### src/rtl/song_sequencer.sv
// Song sequencer: walks a song held in an external synchronous ROM, decodes each entry
// and hands octave/note/length/full_note to the sound stage with an inter-note gap.
module song_sequencer #(
  parameter int unsigned ADDR_W     = 8,
  parameter int unsigned GAP_CYCLES = 5000000
) (
  input  logic              clk,
  input  logic              rst_n,
  input  logic              start,
  input  logic              stop,
  input  logic              loop_en,
  input  logic [ADDR_W-1:0] song_base,
  output logic [ADDR_W-1:0] rom_addr,
  input  logic [15:0]       rom_data,
  output logic [2:0]        octave,
  output logic [2:0]        note,
  output logic [3:0]        length,
  output logic [2:0]        full_note,
  output logic              snd_en,
  input  logic              snd_over,
  output logic              mute,
  output logic              busy,
  output logic              done
);

  localparam int unsigned CNT_W = 32;
  localparam logic [CNT_W-1:0] GAP_LAST = CNT_W'(GAP_CYCLES - 1);
  localparam logic [3:0] LEN_MAX = 4'd6;

  typedef enum logic [2:0] {
    S_IDLE, S_FETCH, S_LOAD, S_PLAY, S_GAP, S_DONE
  } state_t;

  state_t            state_q, state_d;
  logic [ADDR_W-1:0] addr_d, base_q, base_d;
  logic              played_q, played_d;
  logic              first_q, first_d;
  logic [CNT_W-1:0]  gap_q, gap_d;
  logic [2:0]        octave_d, note_d, full_note_d;
  logic [3:0]        length_d;
  logic              snd_en_d, mute_d, busy_d, done_d;

  // ROM entry fields
  logic [2:0] e_oct, e_note, e_full;
  logic [3:0] e_len;
  logic       e_rest, e_end;
  logic       rom_data_unused;

  assign e_oct           = rom_data[15:13];
  assign e_note          = rom_data[12:10];
  assign e_len           = rom_data[9:6];
  assign e_full          = rom_data[5:3];
  assign e_rest          = rom_data[2];
  assign e_end           = rom_data[1];
  assign rom_data_unused = rom_data[0];

  // State and output registers; rom_addr doubles as the entry address register
  always_ff @(posedge clk or negedge rst_n) begin
    if (!rst_n) begin
      state_q   <= S_IDLE;
      rom_addr  <= '0;
      base_q    <= '0;
      played_q  <= 1'b0;
      first_q   <= 1'b0;
      gap_q     <= '0;
      octave    <= '0;
      note      <= '0;
      length    <= '0;
      full_note <= '0;
      snd_en    <= 1'b0;
      mute      <= 1'b0;
      busy      <= 1'b0;
      done      <= 1'b0;
    end else begin
      state_q   <= state_d;
      rom_addr  <= addr_d;
      base_q    <= base_d;
      played_q  <= played_d;
      first_q   <= first_d;
      gap_q     <= gap_d;
      octave    <= octave_d;
      note      <= note_d;
      length    <= length_d;
      full_note <= full_note_d;
      snd_en    <= snd_en_d;
      mute      <= mute_d;
      busy      <= busy_d;
      done      <= done_d;
    end
  end

  // Next-state and next-output logic
  always_comb begin
    state_d     = state_q;
    addr_d      = rom_addr;
    base_d      = base_q;
    played_d    = played_q;
    first_d     = first_q;
    gap_d       = gap_q;
    octave_d    = octave;
    note_d      = note;
    length_d    = length;
    full_note_d = full_note;
    snd_en_d    = snd_en;
    mute_d      = mute;
    done_d      = 1'b0;

    case (state_q)
      S_IDLE: begin
        if (start && !stop) begin
          addr_d   = song_base;
          base_d   = song_base;
          played_d = 1'b0;
          state_d  = S_FETCH;
        end
      end
      S_FETCH: state_d = S_LOAD;
      S_LOAD: begin
        if (e_end) begin
          // A song with no playable entry must not loop forever
          if (loop_en && played_q) begin
            addr_d  = base_q;
            state_d = S_FETCH;
          end else begin
            done_d  = 1'b1;
            state_d = S_DONE;
          end
        end else if (e_full == 3'd0) begin
          addr_d  = rom_addr + ADDR_W'(1);
          state_d = S_FETCH;
        end else begin
          octave_d    = e_oct;
          note_d      = e_note;
          length_d    = (e_len > LEN_MAX) ? LEN_MAX : e_len;
          full_note_d = e_full;
          mute_d      = e_rest | (e_note == 3'd7);
          played_d    = 1'b1;
          first_d     = 1'b1;
          snd_en_d    = 1'b1;
          state_d     = S_PLAY;
        end
      end
      S_PLAY: begin
        // snd_over may still be high from the previous note during the first cycle
        first_d = 1'b0;
        if (!first_q && snd_over) begin
          snd_en_d = 1'b0;
          mute_d   = 1'b0;
          gap_d    = '0;
          state_d  = S_GAP;
        end
      end
      S_GAP: begin
        if (gap_q == GAP_LAST) begin
          gap_d   = '0;
          addr_d  = rom_addr + ADDR_W'(1);
          state_d = S_FETCH;
        end else begin
          gap_d = gap_q + CNT_W'(1);
        end
      end
      S_DONE:  state_d = S_IDLE;
      default: state_d = S_IDLE;
    endcase

    if (stop && (state_q != S_IDLE)) begin
      state_d  = S_IDLE;
      snd_en_d = 1'b0;
      mute_d   = 1'b0;
      gap_d    = '0;
      done_d   = 1'b0;
    end

    busy_d = (state_d != S_IDLE);
  end

endmodule
### config.mk
export PLATFORM = asap7
export DESIGN_NAME = song_sequencer
export DESIGN_NICKNAME = d
export VERILOG_FILES = /design/src/rtl/song_sequencer.sv
export SDC_FILE = /design/constraint.sdc
export NUM_CORES = 1
export LEC_CHECK = 0
export BUFFER_PORTS_ARGS = -buffer_cell BUFx2_ASAP7_75t_R
export CORE_UTILIZATION = 55
export CORNER = BC
export CTS_CLUSTER_DIAMETER = 50
export CTS_CLUSTER_SIZE = 28
export DETAILED_ROUTE_END_ITERATION = 10
export PLACE_DENSITY = 0.78
export SLEW_MARGIN = 40
export SYNTH_ARGS = -nofsm -noshare
export SYNTH_HDL_FRONTEND = slang
export SYNTH_SLANG_ARGS = --single-unit
export TNS_END_PERCENT = 30
### constraint.sdc
# times in ps, capacitances in fF
create_clock -name clk -period 320 [get_ports clk]
set_input_delay 32 -clock clk [delete_from_list [all_inputs] [get_ports clk]]
set_output_delay 32 -clock clk [all_outputs]
set_load 2 [all_outputs]
==> flow_summary.yaml, run 1 <==
run_status:
  status: "completed"
setup_path:
  reg2reg_from: "state_q[0]$_DFF_PN0_"
  r2r_setup_slack_ps: 44
  end_kind: "flip-flop"
  worst-setup-path-type: "reg -> reg"
  r2r-end: "gap_q[26]$_DFFE_PN0P_"
  cp.arrival_ps: 308
  crit_required_ps: 352
  start_kind: "flip-flop"
  ff2ff_path_depth: 6
  endpoint: "gap_q[26]$_DFFE_PN0P_"
  path_max_fanout: 30
  worstSetupStartpoint: "state_q[0]$_DFF_PN0_"
die:
  ioPinCount: 55
  dieArea_sq_um: 150
  rows: 37
  core_region_area_sq_um: 102
  initial_core_util_pct: 56.5
  fp.dieH_um: 12.2
  die_w_um: 12.2
layout:
  fin_util_pct: 66.5
  diodes: 0
  area_delta_synth_final_pct: 17.7
  nNetsFinal: 569
  drive_gt1_share_pct: 30.8
synth:
  synth_ff_type: "DFFASRHQNx1"
  async_flop_share_pct: 100
  ys_ff_latch: 69
  postSynthAreaPerCell_sq_um: 0.142
  synth_seq_area_share_pct: 45.4
  yosysMostFrequentCell: "DFFASRHQNx1"
  netlist_area_sq_um: 57.6
  netlist-cell-type-count: 35
  synthCells: 405
  synth_area_leaders: "DFFASRHQNx1, AO21x1, OR3x1, XOR2x2, AND2x2"
  synth.top_cell.area_share_pct: 45.4
  netlist_top_cells_count: "DFFASRHQNx1, INVx1, AO21x1"
  yosysTopAreaCell: "DFFASRHQNx1"
  yosys_warnings: 1
clocking:
  postCtsSetupBuffers: 0
  clkTransAtPathRegs_ps: 24
  h-tree-depth: 3
  hold_buffers: 18
  clk_latency_ps: 46
  cts-root-buf: "BUFx2"
  clock_path_buffers: 2
  cts_resized: 0
  cts_tree: "done"
  cts_made_buffers: 9
  cts_num_sinks: 69
pwr:
  p_int_uw: 722
  p_leak_uw: 0.0310
  power.switching_uw: 498
  comb_power_share_pct: 47.5
  swShare_pct: 40.8
  power_frac_seq_pct: 36.9
  pwr-share-clk_pct: 15.5
  p_per_area_nw_per_um2: 18000
  ir_worst_vdd_uv: 7770
timing:
  post-route-period-util_pct: 86.2
  fin_skew_ps: 3.58
  setup_violations: 0
  relSlewSlack_pct: 61.7
  tightest_slew_ps: 123
  clock.fmax_mhz: 3630
  finalCriticalPeriod_ps: 276
  rsz0062_at_grt: "false"
  final_max_slew_viol_count: 0
  hold_violations: 0
  finalSetupTns_ps: 0
global_routing:
  grt_pass1_wl_um: 1770
  first_global_vias: 3995
  track_usage_pct: 8.91
  grt_max_degree: 39
  grt-ovfl-total: 0
placement:
  hpwlAfterDp_um: 751
  gp_congestion: 0.515
  io_buffer_count: 52
route:
  wirelength_um: 1060
  vias: 4227
  drc: 0
  wl_per_cell_um: 1.72
  dr.first_iter.drc_count: 149
  ant_nets: 0
  first_pass_iters: 4
  viasPerCell: 6.86
flow_run:
  drv_cap: 0
min_path:
  min-delay-path-class: "in -> reg"
-- placed cells by master (no fill, tap or decap), types with 4 or more instances in the layout --
cell and instances:
AND5x1 5, BUFx3 4, OA211x2 6, AND2x2 27
OR2x2 9, OAI21x1 8, XOR2x2 18, AND3x1 18
DFFASRHQNx1 69, NAND2x1 16, OR3x1 33, OR4x1 20
NOR2x1 17, AOI21x1 10, BUFx2 82, OA21x2 12
AO21x1 34, NOR3x1 5, TIEHIx1 69, OR5x1 4
AO221x1 6, AND4x1 8, INVx1 46
-- worst max-delay path, cell delays in order, from the launching register on --
cell	delay [ps]
DFFASRHQNx1	67
INVx2	11
OR3x1	23
OA211x2	55
OR4x2	52
XOR2x2	28
AND2x2	14
-- per-layer routing --
| layer | routed length (um) | GRT usage, % |
|---|---|---|
| M7 | 0 | 0 |
| M3 | 545 | 19.1 |
| M6 | 0 | 0 |
| M5 | 39 | 3.37 |
| M2 | 376 | 19.2 |
| M4 | 97 | 1.90 |
-- worst min-delay path by stage --
stage                     slack (ps)  depth (start not counted)                     start                       end
after detailed placement          39                          1  full_note[2]$_DFFE_PN0P_  full_note[2]$_DFFE_PN0P_
after floorplan                   15                          0                     rst_n     base_q[0]$_DFFE_PN0P_
after global routing               1                          3               rom_data[6]     length[0]$_DFFE_PN0P_
final                              6                          3               rom_data[6]     length[0]$_DFFE_PN0P_
after global placement            39                          1  full_note[2]$_DFFE_PN0P_  full_note[2]$_DFFE_PN0P_
after CTS                          1                          1                     rst_n     gap_q[25]$_DFFE_PN0P_
-- final cells by class --
type	count	area, sq um
inverters	47	2.07
flip-flops and latches	69	26.2
repair buffers	76	5.67
well taps	74	2.16
tie cells	70	3.06
fillers	534	34.1
multi-input cells	266	27.4
clock inverters	1	0.0729
clock buffers	13	1.21
-- per-stage QoR --
step / hold slack (ps) / setup WS (ps) / instance area [sq um] / power, uW / std cells
floorplan: 15.1 / 81.2 / 60.6 / 956 / 473
global placement: 38.8 / 57.9 / 65.2 / 1020 / 583
detailed placement: 39.1 / 55.1 / 65.2 / 1030 / 583
CTS: 1.44 / 50.6 / 67.8 / 1220 / 615
global route: 1.23 / 41.2 / 67.8 / 1270 / 616
finish: 5.54 / 44.2 / 67.8 / 1220 / 616
-- sequential cells by signal (all words and copies together) (netlist names), 3 cells and up --
name,cells
state_q,3
length,3
full_note,3
gap_q,32
octave,3
rom_addr,8
note,3
base_q,8
-- power groups by stage --
stage	sequential, uW	combinational, uW	clock [uW]
final	451	579	189
after global routing	457	608	202
after detailed placement	459	573	0
after floorplan	438	518	0
after global placement	457	568	0
after CTS	450	581	192
-- logic make-up (layout without fill, tap and decap cells) --
kind of cell,count (synthesis),count (layout),share of synthesized area [%]
AO/OA/AOI/OAI,83,83,15.5
buffers and inverters,68,137,6.88
other,2,70,0.152
flip-flops,69,69,45.4
XOR/XNOR,19,19,5.29
AND/OR/NAND/NOR,164,164,26.9
No activity file was read; power rests on OpenSTA's default activity.
==> inputs of run 2 (changes only) <==
BUFFER_PORTS_ARGS = not set   (was -buffer_cell BUFx2_ASAP7_75t_R)
CORE_UTILIZATION = 40   (was 55)
DONT_BUFFER_PORTS = 1   (was not set)
PLACE_DENSITY = not set   (was 0.78)
==> flow_summary.yaml, run 2 (synthesis gave the netlist of run 1 again) <==
run_status:
  status: "completed"
setup_path:
  r2r_setup_slack_ps: 57
  reg2reg_from: "state_q[1]$_DFF_PN0_"
  path_buf_inv: 2
  cp_slowest_cell: "DFFASRHQNx1"
  path_cells: "INVx1 -> OR3x1 -> OA211x2 -> BUFx6f -> OR4x2 -> XOR2x2 -> AND2x2"
  end_kind: "flip-flop"
  worstSetupStartpoint: "state_q[1]$_DFF_PN0_"
  cp_top_family: "simple AND/OR/NAND/NOR gates"
  crit_path_max_incr_delay_ps: 44
  crit_required_ps: 353
  r2r-end: "gap_q[26]$_DFFE_PN0P_"
  cp.arrival_ps: 296
  path_max_fanout: 19
  worst-setup-path-type: "reg -> reg"
  start_kind: "flip-flop"
  ff2ff_path_depth: 7
global_routing:
  grt-ovfl-total: 0
  grt_max_degree: 70
  track_usage_pct: 6.86
  grt_pass1_wl_um: 1740
  first_global_vias: 3745
timing:
  finalSetupTns_ps: 0
  relSlewSlack_pct: 48.3
  tightest_slew_ps: 165
  hold_violations: 0
  clock.fmax_mhz: 3800
  final_max_slew_viol_count: 0
  post-route-period-util_pct: 82.2
  fin_skew_ps: 2.95
  rsz0062_at_grt: "false"
  setup_violations: 0
  finalCriticalPeriod_ps: 263
die:
  die_w_um: 14.0
  initial_core_util_pct: 40.7
  rows: 44
  fp.dieH_um: 14.0
  core_region_area_sq_um: 142
  dieArea_sq_um: 196
  ioPinCount: 55
layout:
  area_delta_synth_final_pct: 16.4
  drive_gt1_share_pct: 27.7
  largest_reg_flops: 32
  diodes: 0
  top_register: "gap_q"
  final_cells: 607
  nNetsFinal: 544
  fin_util_pct: 47.3
  largestRegisters: "gap_q (32), base_q (8), rom_addr (8)"
  stdcell_area_sq_um: 67.1
  final_cell_mix: "DFFASRHQNx1, TIEHIx1, INVx1, BUFx2, AO21x1"
placement:
  gp_congestion: 0.572
  place_area_sq_um: 62.0
  io_buffer_count: 0
  hpwlAfterDp_um: 738
  place_inst: 547
route:
  ant_nets: 0
  drc: 0
  dr.first_iter.drc_count: 119
  wl_per_cell_um: 1.79
  wirelength_um: 1090
  viasPerCell: 6.72
  first_pass_iters: 4
  vias: 4080
flow_run:
  drv_cap: 0
clocking:
  cts_tree: "done"
  h-tree-depth: 3
  cts_made_buffers: 9
  cts_num_sinks: 69
  clkTransAtPathRegs_ps: 17
  cts_resized: 0
  clock_path_buffers: 2
  clk_latency_ps: 47
  cts-root-buf: "BUFx4"
min_path:
  worstHoldStart: "rom_data[9]"
  whs_path_depth: 2
  min-delay-path-class: "in -> reg"
  hold_end: "length[2]$_DFFE_PN0P_"
pwr:
  p_leak_uw: 0.0307
  p_per_area_nw_per_um2: 19100
  ir_worst_vdd_uv: 4050
run 2: area by class of cell:
class	count	area (sq um)
repair buffers	51	3.95
inverters	47	2.07
fillers	711	74.7
multi-input cells	266	27.4
flip-flops and latches	69	26.2
well taps	88	2.57
tie cells	70	3.06
clock inverters	4	0.350
clock buffers	12	1.50
run 2: per-stage QoR:
stage	setup WS, ps	hold slack, ps	power, uW
detailed placement	66.2	16.6	980
global placement	66.7	16.4	976
finish	56.9	2.97	1280
global route	54.4	-0.0526	1330
floorplan	81.2	15.1	956
CTS	62.5	0.117	1290
run 2: what timing repair did:
action	CTS	global route
hold endpoints to repair	102	3
setup buffers	0	0
hold buffers	41	3
setup endpoints to repair	0	0
run 2: layer usage:
layer  GRT usage (%)  vias up  routed length (um)
M1                 -     1551                   -
M2              15.0     2278                 422
M3              14.1      211                 536
M4              1.87       40                  87
M5              2.57        0                  41
M6                 0        0                   0
M7                 0        -                   0
run 2: worst max path at each step:
stage                             to  slack [ps]  cells after the start
2_1_floorplan   gap_q[9]$_DFFE_PN0P_          81                      8
3_3_place_gp   gap_q[26]$_DFFE_PN0P_          67                      7
3_5_place_dp   gap_q[26]$_DFFE_PN0P_          66                      7
4_1_cts        gap_q[26]$_DFFE_PN0P_          63                      7
5_1_grt        gap_q[26]$_DFFE_PN0P_          54                      7
6_report       gap_q[26]$_DFFE_PN0P_          57                      7
run 2: report_power, final:
group / switching, uW / total (uW) / internal [uW]
combinational: 324 / 591 / 267
sequential: 66.9 / 443 / 376
clock: 124 / 248 / 124
